==> src/rtl/aes_encrypt_host.sv <==
// Bus initiator for the AES encrypt register port: writes a plaintext/key job
// as eight words, starts the core, waits for finish and reads back the ciphertext.
module aes_encrypt_host #(
  parameter int TIMEOUT = 1023,
  parameter int TW      = 10
) (
  input  logic         clk,
  input  logic         nrst,
  input  logic         s_valid,
  output logic         s_ready,
  input  logic [127:0] s_plain,
  input  logic [127:0] s_key,
  input  logic         s_key_reuse,
  output logic         m_valid,
  input  logic         m_ready,
  output logic [127:0] m_cipher,
  output logic         err,
  output logic         wr,
  output logic [2:0]   waddr,
  output logic [31:0]  wdata,
  output logic [1:0]   raddr,
  input  logic [31:0]  rdata,
  output logic         start,
  input  logic         finish,
  input  logic         bus_free
);

  typedef enum logic [2:0] {
    IDLE, WR_PT, WR_KEY, WAIT_FREE, START, WAIT_FIN, RD, OUT
  } state_t;

  state_t         state, state_n;
  logic [1:0]     beat, beat_n;
  logic [TW-1:0]  cnt, cnt_n;
  logic [127:0]   plain_q, plain_n, key_q, key_n;
  logic           skip_key, skip_n, key_loaded, kl_n;
  logic           wr_n, start_n, mv_n, err_n;
  logic [2:0]     waddr_n;
  logic [31:0]    wdata_n;
  logic [1:0]     raddr_n;
  logic [127:0]   mc_n;
  logic           tmo_hit;

  // A TIMEOUT of zero never expires; otherwise TIMEOUT cycles are allowed in a wait state.
  assign tmo_hit = (TIMEOUT != 0) && (cnt == TW'(TIMEOUT - 1));
  assign s_ready = (state == IDLE);

  always_ff @(posedge clk or negedge nrst) begin
    if (!nrst) begin
      state      <= IDLE;
      beat       <= '0;
      cnt        <= '0;
      plain_q    <= '0;
      key_q      <= '0;
      skip_key   <= 1'b0;
      key_loaded <= 1'b0;
      wr         <= 1'b0;
      waddr      <= '0;
      wdata      <= '0;
      raddr      <= '0;
      start      <= 1'b0;
      m_valid    <= 1'b0;
      m_cipher   <= '0;
      err        <= 1'b0;
    end else begin
      state      <= state_n;
      beat       <= beat_n;
      cnt        <= cnt_n;
      plain_q    <= plain_n;
      key_q      <= key_n;
      skip_key   <= skip_n;
      key_loaded <= kl_n;
      wr         <= wr_n;
      waddr      <= waddr_n;
      wdata      <= wdata_n;
      raddr      <= raddr_n;
      start      <= start_n;
      m_valid    <= mv_n;
      m_cipher   <= mc_n;
      err        <= err_n;
    end
  end

  // Next-state logic also computes the next value of every registered port output.
  always_comb begin
    state_n = state;
    beat_n  = beat;
    cnt_n   = cnt;
    plain_n = plain_q;
    key_n   = key_q;
    skip_n  = skip_key;
    kl_n    = key_loaded;
    wr_n    = 1'b0;
    waddr_n = waddr;
    wdata_n = wdata;
    raddr_n = raddr;
    start_n = 1'b0;
    mv_n    = m_valid;
    mc_n    = m_cipher;
    err_n   = err;
    case (state)
      IDLE: begin
        if (s_valid) begin
          plain_n = s_plain;
          key_n   = s_key;
          skip_n  = s_key_reuse & key_loaded;
          err_n   = 1'b0;
          state_n = WR_PT;
          beat_n  = 2'd0;
          wr_n    = 1'b1;
          waddr_n = 3'd0;
          wdata_n = s_plain[31:0];
        end
      end
      WR_PT: begin
        if (beat != 2'd3) begin
          beat_n  = beat + 1'b1;
          wr_n    = 1'b1;
          waddr_n = {1'b0, beat_n};
          wdata_n = plain_q[32*beat_n +: 32];
        end else if (skip_key) begin
          state_n = WAIT_FREE;
          cnt_n   = '0;
        end else begin
          state_n = WR_KEY;
          beat_n  = 2'd0;
          wr_n    = 1'b1;
          waddr_n = 3'd4;
          wdata_n = key_q[31:0];
        end
      end
      WR_KEY: begin
        if (beat != 2'd3) begin
          beat_n  = beat + 1'b1;
          wr_n    = 1'b1;
          waddr_n = {1'b1, beat_n};
          wdata_n = key_q[32*beat_n +: 32];
        end else begin
          kl_n    = 1'b1;
          state_n = WAIT_FREE;
          cnt_n   = '0;
        end
      end
      WAIT_FREE: begin
        if (bus_free) begin
          state_n = START;
          start_n = 1'b1;
        end else if (tmo_hit) begin
          err_n   = 1'b1;
          kl_n    = 1'b0;
          state_n = IDLE;
        end else begin
          cnt_n = cnt + 1'b1;
        end
      end
      // finish is deliberately not looked at here: a level left over from the previous job is stale.
      START: begin
        state_n = WAIT_FIN;
        cnt_n   = '0;
      end
      WAIT_FIN: begin
        if (finish) begin
          state_n = RD;
          beat_n  = 2'd0;
          raddr_n = 2'd0;
        end else if (tmo_hit) begin
          err_n   = 1'b1;
          kl_n    = 1'b0;
          state_n = IDLE;
        end else begin
          cnt_n = cnt + 1'b1;
        end
      end
      RD: begin
        mc_n[32*beat +: 32] = rdata;
        if (beat != 2'd3) begin
          beat_n  = beat + 1'b1;
          raddr_n = beat_n;
        end else begin
          mv_n    = 1'b1;
          state_n = OUT;
        end
      end
      OUT: begin
        if (m_ready) begin
          mv_n    = 1'b0;
          state_n = IDLE;
        end
      end
      default: state_n = IDLE;
    endcase
  end

endmodule

==> config.mk <==
export PLATFORM = asap7
export DESIGN_NAME = aes_encrypt_host
export DESIGN_NICKNAME = d
export VERILOG_FILES = /design/src/rtl/aes_encrypt_host.sv
export SDC_FILE = /design/constraint.sdc
export NUM_CORES = 1
export LEC_CHECK = 0
export BUFFER_PORTS_ARGS = -buffer_cell BUFx2_ASAP7_75t_R
export CAP_MARGIN = 20
export CORE_MARGIN = 1
export CORE_UTILIZATION = 57
export CORNER = BC
export CTS_BUF_LIST = BUFx4_ASAP7_75t_R BUFx8_ASAP7_75t_R
export DETAILED_ROUTE_END_ITERATION = 8
export PLACE_DENSITY = 0.83
export SYNTH_ARGS = -nofsm -noshare
export SYNTH_HDL_FRONTEND = slang
export SYNTH_SLANG_ARGS = --single-unit
==> constraint.sdc <==
# times in ps, capacitances in fF
create_clock -name clk -period 310 [get_ports clk]
set_input_delay 0 -clock clk [delete_from_list [all_inputs] [get_ports clk]]
set_output_delay 0 -clock clk [all_outputs]
set_load 1 [all_outputs]
## Yosys cells after proc, flatten, opt, wreduce, memory -nomap -nowiden

Index checks and enable logic that the tools add are counted.

- Register bits after elaboration: 442
- Latch bits: 0
- Bits in writable memories: 0
- Memory bits (read-only): 0
- Input port bits: 295
- Output and inout bits: 170
- Memories: 0

- Add/sub/neg operators: 3
- Multipliers: 0
- Div/mod/pow operators: 0
- Order comparisons: 0
- Equal/unequal tests: 22
- Shift-type cells: 4
- Mux-type cells: 54
- Bitwise logic cells: 1
- Reduce and logical (&&, ||, !) cells: 18

Operators with widths:

| kind | count |
|---|---|
| 128-bit by 8-bit indexed part select with 32-bit output | 2 |
| 128-bit bitwise mux | 1 |
| 32-bit 2-to-1 mux | 4 |
| 32-bit by 34-bit variable shift with 128-bit output, first input constant | 1 |
| 32-bit by 34-bit indexed part select with 128-bit output | 1 |
| 32-bit one-hot mux with 3 select lines | 1 |
| 10-bit 2-to-1 mux | 6 |
| 10-bit one-hot mux with 5 select lines | 1 |
| 3-bit 2-to-1 mux | 12 |
| 7-bit negation with 34-bit output | 1 |
| 2-bit inequality test, second input constant | 12 |
| 3-bit one-hot mux with 8 select lines | 1 |
| 1-bit 2-to-1 mux | 16 |
| 3-bit == test, second input constant | 4 |
| 4-bit AND reduction | 3 |
| 10-bit by 1-bit adder with 10-bit output, second input constant | 1 |
| 10-bit == test, second input constant | 1 |
| 2-bit 2-to-1 mux | 5 |
| 5-bit AND reduction | 2 |
| 1-bit one-hot mux with 3 select lines | 3 |
| 3-bit one-hot mux with 3 select lines | 1 |
| 3-bit nonzero test | 3 |
| 2-bit one-hot mux with 4 select lines | 1 |
| 3-bit by 2-bit == test with 1-bit output, second input constant | 2 |
| 15 further kinds | 17 |

## Longest topological paths before layout

Gate-level depths: netlist (run 1).

- Depth in word-level cells: 4
- Mapped depth: 9

## Worst setup path after synthesis (run 1)

Ideal clock, no wire load.

- Path type: register to register
- Start: register cnt[1]
- End: register err
- Library setup time: 14.6 ps
- Arrival: 211.5 ps
- Setup slack: 83.9 ps
- Cell stages (with the launch flop): 7
- Path buffers: 0
- Cell sequence: DFFASRHQNx1 > OR4x2 > OR4x1 > OR4x2 > OR4x1 > AO32x1 > INVx2

- Cells in the longest elaborated chain, start to end: 4
- Elaborated cells between the ends (all ways): 5
- Those cells by class: eq/ne: 1; mux: 4

RTL lines:

| item | line | RTL |
|---|---|---|
| from (decl) | 34 | `logic [TW-1:0] cnt, cnt_n;` |
| from (signal assigned) | 68 | `cnt <= cnt_n;` |
| 10-bit == test (*) | 45 | `assign tmo_hit = (TIMEOUT != 0) && (cnt == TW'(TIMEOUT - 1));` |
| 1-bit 2-to-1 mux (*) | n/a |  |
| 1-bit 2-to-1 mux (on tied branches) | n/a |  |
| 1-bit one-hot mux with 3 select lines (*) | n/a |  |
| to (signal assigned) | 80 | `err <= err_n;` |
| to (decl) | 17 | `output logic err,` |

Mark *: on every way between the ends. The rest lies on a longest branch, timed or not. The select of a mux whose other input is x is not followed.
A chain may end at the register's enable or synchronous reset.

## Final worst setup path (run 1)

- Start: register state[2]
- End: register key_q[42]

- Cells in the longest elaborated chain, start to end: 2

RTL lines:

| item | line | RTL |
|---|---|---|
| from (decl) | 32 | `state_t state, state_n;` |
| from (signal assigned) | 66 | `state <= state_n;` |
| 3-bit zero test | 101 | `case (state)` |
| 2-bit AND reduction (no line) | n/a |  |
| to (signal assigned) | 70 | `key_q <= key_n;` |
| to (decl) | 35 | `logic [127:0] plain_q, plain_n, key_q, key_n;` |

No other way between the ends.

==> out/qor.yml, run 1 <==
worst_setup_path:
  reg2reg_from: "state[2]"
  cp.required_ps: 374
  worstPathArrival_ps: 386
  max_stage_delay_ps: 76
  path_cells: "AND3x1, AND2x6, BUFx24, NOR2x1, AO21x1, BUFx2"
  r2r_cells: 6
  critical_path_buf_inv_count: 2
  path_max_fanout: 86
  slowest_stage: "DFFASRHQNx1"
  rrSetupSlack_ps: -12
  worst_r2r_endpoint: "key_q[42]"
  cp-end-kind: "flop"
  startpoint_type: "flop"
  crit_family: "simple AND/OR/NAND/NOR gates"
  critical_path_class: "reg2reg"
final_layout:
  fin_util_pct: 89.25
  nFillCells: 1161
  final_cells: 4340
  fin_area_um2: 450.4
  layout-drive-gt1-share_pct: 52.35
  num-nets-final: 4437
  antennaDiodeCount: 0
  areaGrowthSynthToFinish_pct: 55.43
drt:
  totalWireLength_mm: 12.13
  drc: 0
  post_drt_via_cell_ratio: 7.626
  vias: 33100
  wl_per_cell_um: 2.795
  drtPass1Iterations: 7
  drtIter0Drc: 1459
  drtAntennaViolNets: 0
clocking:
  cts_tree: "done"
  cts.path.max_buffers: 3
  clock_latency_ps: 70
  clkSlewWorstSetupHoldPaths_ps: 14
  cts_sinks: 410
  cts_made_buffers: 47
  root_buffer: "BUFx8"
  htreeDepth: 2
grt:
  grt_max_degree: 102
  grt_pass1_vias: 23700
  grt-ovfl-total: 0
  grt_usage_pct: 16.88
  grt_pass1_wl_mm: 13.16
synthesis:
  synth-main-ff-cell: "DFFASRHQNx1"
  post_synth_inst_count: 1986
  yosysUniqueCellTypes: 35
  avgSynthCellArea_um2: 0.1459
  seq_area_frac_synth_pct: 53.64
  yosysWarningCount: 1
  syn_area_um2: 289.8
  synth_top_area_share_pct: 53.64
  synth_top_cells_by_count: "DFFASRHQNx1, AO21x1, NOR2x1, INVx1, OA211x2"
  yosysMostFrequentCell: "DFFASRHQNx1"
  synthTopCellsByArea: "DFFASRHQNx1, AO21x1, NOR2x1"
  ys_seq_elements: 410
  yosysTopAreaCell: "DFFASRHQNx1"
  postSynth.asyncResetShare_pct: 100.0
die:
  dieArea_um2: 602.5
  dieWidth_um: 24.55
  start_util_pct: 57.42
  core.rowCount: 83
  io_pins: 465
  die_h_um: 24.55
  core_um2: 504.6
timing:
  hold_ws_ps: -17.50
  setup_ws_ps: -12.34
  fin_crit_sh_pct: 104.0
  slew_violations: 0
  finClkSkew_ps: 4.863
  maxSlewHeadroom_pct: 25.62
  finalHoldViolations: 56
  fmax_mhz: 3102
  worst_pin_slew_ps: 238.0
  setup_viol: 15
  finalCriticalPeriod_ps: 322.3
placement:
  port_buffers: 464
  placed_cells: 2930
  post_dp_cell_area_um2: 340.9
  dp_hpwl_mm: 5.335
  place.gp.congestion: 0.6141
power:
  vdd_drop_max_uv: 10630
  p_leak_nw: 224.2
  powerDensity_nw_per_um2: 26860
min_path:
  hold_end: "key_q[40]"
  holdPathStages: 5
  min_from: "s_key[40]"
  hold_path.class: "in2reg"
run:
  maxCapViolCount: 0
status:
  status: "finished, violations left"
  violations: "hold timing, setup timing"
-- sequential cells by signal, summed over array words and instances, names as in the netlist, 2 cells and up --
name      flops
wdata        32
waddr         3
m_cipher    128
cnt          10
key_q       128
beat          2
plain_q      96
state         3
raddr         2
-- layout by cell type, fill, tap and decap left out, drive strengths merged --
cell / count
AOI211: 9
XNOR2: 7
TIEHI: 410
AND4: 39
INV: 230
NAND2: 41
OA211: 124
AOI21: 37
OR5: 2
OR4: 8
DFFASRHQN: 410
OAI22: 3
OR3: 69
OR2: 96
NOR2: 325
AO32: 5
OA21: 8
AO21: 363
AO22: 4
AND3: 47
BUF: 1923
AND2: 8
OAI21: 6
-- cell families (layout without fill, tap and decap cells) --
family                    count (synthesis)  count (layout)  share of synthesized area, %
AOI/OAI and AO/OA                       559             559                         19.05
xor gates and xnor gates                  7               7                        0.3874
buffers and inverters                   374            2153                         7.376
DFF                                     410             410                         53.64
other                                     1             410                       0.01510
and+or+nand+nor                         635             635                         19.53
-- final cells by class --
class	count	area (µm²)	area share (%)
Inverter	227	10.00	2.221
Tie cell	410	17.93	3.982
Timing Repair Buffer	1845	136.6	30.34
Clock inverter	3	0.2187	0.04856
Sequential cell	410	155.4	34.51
Tap cell	166	4.841	1.075
Clock buffer	78	12.26	2.723
Multi-Input combinational cell	1201	113.1	25.11
-- per-layer routing --
layer / GRT usage (%) / part of all wire, % / routed length (µm) / up-vias
M1: - / - / - / 10440
M2: 39.13 / 23 / 2823 / 16150
M3: 33.33 / 47 / 5743 / 5494
M4: 5.722 / 21 / 2550 / 964
M5: 5.352 / 8.0 / 975 / 42
M6: 0.01021 / 0.22 / 27 / 6
M7: 0.1655 / 0.091 / 11 / -
-- how the worst max path moves through the flow --
| stage | slack [ps] | depth (start not counted) | startpoint | endpoint |
|---|---|---|---|---|
| final | -12 | 6 | state[2] | key_q[42] |
| after global routing | -0.2 | 8 | state[2] | wdata[9] |
| after CTS | 32 | 6 | state[2] | plain_q[41] |
| after detailed placement | 39 | 7 | state[2] | waddr[2] |
| after global placement | 42 | 7 | state[2] | waddr[2] |
| after floorplan | 84 | 6 | cnt[1] | err |
-- power by group --
part           total [mW]  internal [mW]  switching [mW]  leakage (nW)
clock                1.77           1.00           0.769          10.6
combinational        6.21           3.30            2.91           167
sequential           4.12           3.27           0.851          46.8
total                12.1           7.57            4.53           224
-- timing repair --
item	CTS	global route
hold endpoints to repair	499	382
hold buffers	605	724
setup buffers	0	0
-- tightest hold or removal path: cells and delay by family --
family / cells / cell delay (ps)
buffers and inverters: 4 / 49
AO/OA/AOI/OAI: 1 / 15
-- through the flow --
step | setup TNS (ps) | power [mW] | worst slack, ps | hold WS (ps)
after detailed placement | 0 | 8.543 | 38.86 | 14.88
after floorplan | 0 | 7.614 | 83.90 | -16.90
final | -72.58 | 12.10 | -12.34 | -17.50
after global placement | 0 | 8.467 | 42.09 | 14.75
after CTS | 0 | 10.93 | 31.51 | -51.97
after global routing | -0.2466 | 12.22 | -0.1891 | -18.40
Power figures use the tool's default switching activity.
==> run 2: changes to the inputs <==
--- a/config.mk
+++ b/config.mk
@@ -12,6 +12,8 @@
 export CORNER = BC
 export CTS_BUF_LIST = BUFx4_ASAP7_75t_R BUFx8_ASAP7_75t_R
 export DETAILED_ROUTE_END_ITERATION = 8
+export HOLD_SLACK_MARGIN = 15.0
+export MAX_ROUTING_LAYER = M5
 export PLACE_DENSITY = 0.83
 export SYNTH_ARGS = -nofsm -noshare
 export SYNTH_HDL_FRONTEND = slang
==> run 2 against run 1 <==
Net effect: the flow still finishes with violations (hold timing, setup timing); clock-buffer cell count down 7; combinational power barely moved; clock power hardly changed; via count up 1.3%; final cell count decreased by 0.23%; sequential power hardly changed; critical endpoint is now wdata[13].
==> out/qor.yml, run 2 (synthesis results as in run 1) <==
status:
  status: "finished, violations left"
  violations: "hold timing, setup timing"
timing:
  setup_ws_ps: -19.24  # -6.895 ps
  setup_viol: 16  # +1
  fin_crit_sh_pct: 106.2  # +2.2 points
  finalHoldViolations: 120  # +110%
  maxSlewHeadroom_pct: 21.26  # -4.4 points
  fin_tns_setup_ps: -107.9  # -35.35 ps
  finalCriticalPeriod_ps: 329.2  # +6.895 ps
  fmax_mhz: 3037  # -2.1%
  worst_pin_slew_ps: 252.0  # +13.95 ps
  slew_violations: 0  # unchanged
  finClkSkew_ps: 5.033  # +0.1703 ps
  hold_ws_ps: -19.78  # -2.282 ps
die:
  core.rowCount: 83  # unchanged
  die_h_um: 24.55  # unchanged
  dieWidth_um: 24.55  # unchanged
  core_um2: 504.6  # unchanged
  dieArea_um2: 602.5  # unchanged
  start_util_pct: 57.42  # unchanged
  io_pins: 465  # unchanged
worst_setup_path:
  cp-end-kind: "flop"
  path_max_fanout: 18  # -79%
  startpoint_type: "flop"
  critical_path_class: "reg2reg"
  worstPathArrival_ps: 383  # -4 ps
  cp.required_ps: 364  # -11 ps
drt:
  drc: 0  # unchanged
  wl_per_cell_um: 2.858  # +2.2%
  totalWireLength_mm: 12.37  # +2.0%
  drtAntennaViolNets: 0  # unchanged
  drtPass1Iterations: 4  # -3
  vias: 33520  # +1.3%
  drtIter0Drc: 1355  # -7.1%
  post_drt_via_cell_ratio: 7.741  # +1.5%
power:
  vdd_drop_max_uv: 11310  # +6.4%
  p_leak_nw: 224.0  # about the same
  switchingPower_mw: 4.566  # +0.87%
  switching_share_pct: 37.69  # +0.28 points
  powerDensity_nw_per_um2: 26950  # +0.33%
  combPwrFrac_pct: 51.5  # +0.2 points
  clkPwrFrac_pct: 14.5  # about the same
  p_int_mw: 7.548  # -0.32%
  seqPwrFrac_pct: 34.0  # about the same
placement:
  post_dp_cell_area_um2: 340.4  # -0.14%
  dp_hpwl_mm: 5.311  # -0.45%
  place.gp.congestion: 0.6967  # +13%
  port_buffers: 464  # unchanged
  placed_cells: 2922  # -0.27%
final_layout:
  reg_top3: "key_q (128), m_cipher (128), plain_q (96)"
  final_cells: 4330  # -0.23%
  antennaDiodeCount: 0  # unchanged
  num-nets-final: 4426  # -0.25%
  final_cell_mix: "BUFx2, DFFASRHQNx1, TIEHIx1"
  final_common_cell: "BUFx2"
  layout-drive-gt1-share_pct: 52.23  # -0.11 points
  areaGrowthSynthToFinish_pct: 55.12
  fin_area_um2: 449.5  # -0.20%
clocking:
  cts_resized: 0
  cts_sinks: 410  # unchanged
  clkSlewWorstSetupHoldPaths_ps: 12  # -2 ps
  cts_tree: "done"
  cts_made_buffers: 47  # unchanged
  clock_latency_ps: 68  # -2 ps
  root_buffer: "BUFx8"
  cts.path.max_buffers: 3  # unchanged
  htreeDepth: 2  # unchanged
  post-cts-setup-buffer-count: 0  # unchanged
grt:
  grt_pass1_wl_mm: 13.34  # +1.4%
  grt-ovfl-total: 0  # unchanged
  grt_max_degree: 83  # -19%
  grt_pass1_vias: 24070  # +1.5%
  grt_usage_pct: 22.21  # +5.3 points
run:
  maxCapViolCount: 0  # unchanged
min_path:
  hold_path.class: "in2reg"
## run 2: power by group through the flow
stage | Clock, mW | Sequential (mW) | Combinational (mW)
6_report | 1.76 | 4.12 | 6.23
5_1_grt | 1.78 | 4.13 | 6.30
4_1_cts | 1.69 | 3.98 | 5.16
3_5_place_dp | 0 | 4.01 | 4.53
3_3_place_gp | 0 | 4.00 | 4.47
2_1_floorplan | 0 | 3.89 | 3.72
## run 2: timing repair
action / CTS / global route
endpoints found under the hold margin: 811 / 382
endpoints found under the setup margin: 0 / 0
hold buffers: 604 / 722
## run 2: final cells by class
type                       instances  area (µm²)
multi-input combinational       1201       113.1
sequential                       410       155.4
inverter                         227       10.00
tie                              410       17.93
clock buffer                      71       11.62
tap                              166       4.841
clock inverter                    11      0.7436
timing repair buffer            1834       135.8
fill                            1157       55.16
## run 2: worst paths after layout
check / from / to / slack (ps) / cells after the start
setup / recovery: state[1] / wdata[13] / -19 / 10
hold / removal: s_key[94] / key_q[94] / -20 / 5
setup reg to reg: state[1] / wdata[13] / -19 / 10
hold reg to reg: wdata[1] / wdata[1] / 41 / 1
max in group asynchronous: nrst / m_cipher[126] / 109 / 7
min in group asynchronous: nrst / m_cipher[21] / 8 / 5
## run 2: per-stage QoR
| stage | power [mW] | util, % | setup WS, ps |
|---|---|---|---|
| 6_report | 12.11 | 89.07 | -19.24 |
| 4_1_cts | 10.83 | 78.64 | 34.70 |
| 3_5_place_dp | 8.540 | 67.46 | 48.53 |
| 3_3_place_gp | 8.465 | 67.46 | 51.76 |
| 5_1_grt | 12.22 | 89.07 | -16.82 |
| 2_1_floorplan | 7.614 | - | 83.90 |
## run 2: critical path, cell delays in order, from the launching register on
cell and delay, ps:
DFFASRHQNx1 79, NAND2x1 32, OR2x2 24, AND2x2 47, BUFx6f 31, NAND2x1 10
BUFx2 16, AND4x1 16, BUFx2 17, AOI21x1 10, BUFx2 18
## run 2: layer usage
layer / share of wire [%] / track usage [%] / routed length [µm] / vias to the layer above
M1: - / - / - / 10420
M5: 7.3 / 4.934 / 907 / 0
M7: 0 / - / 0 / -
M2: 24 / 38.26 / 2915 / 16450
M6: 0 / - / 0 / 0
M4: 19 / 6.466 / 2400 / 1071
M3: 50 / 34.35 / 6151 / 5579
==> run 3: changes to the inputs <==
--- a/config.mk
+++ b/config.mk
@@ -15,6 +15,7 @@
 export HOLD_SLACK_MARGIN = 15.0
 export MAX_ROUTING_LAYER = M5
 export PLACE_DENSITY = 0.83
+export SLEW_MARGIN = 20
 export SYNTH_ARGS = -nofsm -noshare
 export SYNTH_HDL_FRONTEND = slang
 export SYNTH_SLANG_ARGS = --single-unit
==> constraint.sdc (replaced) <==
# times in ps, capacitances in fF
create_clock -name clk -period 370 [get_ports clk]
set_input_delay 0 -clock clk [delete_from_list [all_inputs] [get_ports clk]]
set_output_delay 0 -clock clk [all_outputs]
set_load 1 [all_outputs]
==> run 3 against run 2 <==
Net effect: the run ends with hold timing unresolved; clock-buffer cell count up 10; core utilization is 0.16 points lower; flip-flop and latch count did not move; die area unchanged; maximum frequency down 9.9%; critical endpoint is now wdata[30]; highest routed layer unchanged; wire length down 1.1%; non-clock buffer count down 10; design area is 0.18% lower; sequential power down 16%; global-route usage up 0.18 points; via count decreased by 2.6%.
==> out/qor.yml, run 3 (synthesis results as in run 1) <==
grt:
  grt_pass1_wl_mm: 13.38  # +0.32%
  grt_max_degree: 114  # +37%
  grt_usage_pct: 22.39  # +0.18 points
  grt-ovfl-total: 0  # unchanged
  grt_pass1_vias: 24020  # -0.18%
clocking:
  clock_latency_ps: 70  # +2 ps
  root_buffer: "BUFx8"
  htreeDepth: 2  # unchanged
  post-cts-setup-buffer-count: 0  # unchanged
  cts_sinks: 410  # unchanged
  cts.path.max_buffers: 3  # unchanged
  hold_buffers: 602  # -0.33%
  cts_made_buffers: 47  # unchanged
  cts_tree: "done"
  cts_resized: 0  # unchanged
  clkSlewWorstSetupHoldPaths_ps: 14  # +2 ps
worst_setup_path:
  crit_path_frequent_cell: "BUFx2"
  path_max_fanout: 36  # +18
  max_stage_delay_ps: 79  # about the same
  slowest_stage: "DFFASRHQNx1"
  crit_family: "simple AND/OR/NAND/NOR gates"
  cp.required_ps: 433  # +69 ps
  path_cells: "NAND2x1, OR2x2, AO22x2, AND2x4, INVx4, AND4x1, BUFx2, AOI21x1, BUFx2"
  critical_path_class: "reg2reg"
  critical_path_buf_inv_count: 3  # -1
  startpoint_type: "flop"
  cp-end-kind: "flop"
  worstPathArrival_ps: 428  # +45 ps
power:
  p_total_mw: 10.20  # -16%
  powerDensity_nw_per_um2: 22740  # -16%
  vdd_drop_max_uv: 9738  # -14%
  p_leak_nw: 222.8  # -0.53%
drt:
  drc: 0  # unchanged
  post_drt_via_cell_ratio: 7.553  # -2.4%
  totalWireLength_mm: 12.24  # -1.1%
  wl_m4_mm: 2.522  # +5.1%
  wl_per_cell_um: 2.831  # -0.92%
  drtPass1Iterations: 6  # +2
  drtIter0Drc: 1398  # +3.2%
  drtAntennaViolNets: 0  # unchanged
  vias: 32640  # -2.6%
  wl_m2_mm: 2.852  # -2.2%
  routed.top_layer: "M5"
  wl_m3_mm: 5.923  # -3.7%
timing:
  hold_ws_ps: -19.97  # -0.1870 ps
  slew_violations: 0  # unchanged
  maxSlewHeadroom_pct: 36.91  # +16 points
  fin_crit_sh_pct: 98.76  # -7.5 points
  fmax_mhz: 2737  # -9.9%
  worst_pin_slew_ps: 201.9  # -50.09 ps
  rsz0062_at_grt: "no"
  finalHoldViolations: 114  # -5.0%
  finClkSkew_ps: 5.311  # +0.2778 ps
  fin_tns_setup_ps: 0  # +107.9 ps
  setup_viol: 0  # -16
  finalCriticalPeriod_ps: 365.4  # +36.16 ps
die:
  core_um2: 504.6  # unchanged
  start_util_pct: 57.42  # unchanged
  die_h_um: 24.55  # unchanged
  dieWidth_um: 24.55  # unchanged
  core.rowCount: 83  # unchanged
  dieArea_um2: 602.5  # unchanged
  io_pins: 465  # unchanged
final_layout:
  areaGrowthSynthToFinish_pct: 54.84
  layout-drive-gt1-share_pct: 52.14  # -0.092 points
  nFillCells: 1195  # +3.3%
  fin_area_um2: 448.7  # -0.18%
  final_cell_mix: "BUFx2, DFFASRHQNx1, TIEHIx1"
  reg_top3: "key_q (128), m_cipher (128), plain_q (96)"
  multiInputGateArea_um2: 113.1  # unchanged
  final_common_cell: "BUFx2"
  antennaDiodeCount: 0  # unchanged
  ff_latch_area_um2: 155.4  # unchanged
  final_cells: 4322  # -0.18%
  num-nets-final: 4416  # -0.23%
min_path:
  hold_path.class: "in2reg"
status:
  status: "finished, violations left"
  violations: "hold timing"
placement:
  placed_cells: 2915  # -0.24%
  place.gp.congestion: 0.7199  # +3.3%
  dp_hpwl_mm: 5.274  # -0.69%
  post_dp_cell_area_um2: 339.3  # -0.33%
  port_buffers: 464  # unchanged
run:
  maxCapViolCount: 0  # unchanged
[run 3: cell count changes in the layout (fill, tap and decap cells not counted), sizes merged]
cell / before / now
INV: 238 / 230
[run 3: where the power goes]
part	internal [mW]	switching, mW
registers	2.74	0.708
clock network	0.863	0.644
logic	2.80	2.45
total	6.40	3.80
[run 3: final timing paths]
path / start / endpoint / slack, ps / cells past startpoint
max: state[1] / wdata[30] / 5 / 9
min: s_key[11] / key_q[11] / -20 / 5
max reg2reg: state[1] / wdata[30] / 5 / 9
min reg2reg: wdata[16] / wdata[16] / 41 / 1
max in group asynchronous: nrst / key_loaded / 281 / 6
min in group asynchronous: nrst / key_q[21] / 16 / 6
[run 3: metal layers]
metal | vias up | track usage [%]
M7 | - | -
M6 | 0 | -
M5 | 0 | 5.106
M4 | 932 | 5.341
M3 | 5300 | 35.00
M2 | 16010 | 39.13
M1 | 10400 | -
[run 3: worst min-delay path, delay by kind of cell]
family / cells / cell delay [ps]
buf+inv: 4 / 48
compound gates: 1 / 14
[run 3: cell type report]
type	count	area share (%)
Timing Repair Buffer	1824	30.00
Sequential cell	410	34.64
Clock buffer	81	2.817
Clock inverter	3	0.03900
Tie cell	410	3.997
Tap cell	166	1.079
Multi-Input combinational cell	1201	25.20
Inverter	227	2.229
[run 3: metrics by stage]
step           setup WS [ps]  hold slack [ps]  utilization [%]
2_1_floorplan          143.9           -16.90                -
4_1_cts                34.93           -52.09            78.48
3_3_place_gp           42.45            14.77            67.24
6_report               4.606           -19.97            88.91
3_5_place_dp           37.31            14.84            67.24
5_1_grt                4.432           -21.22            88.91
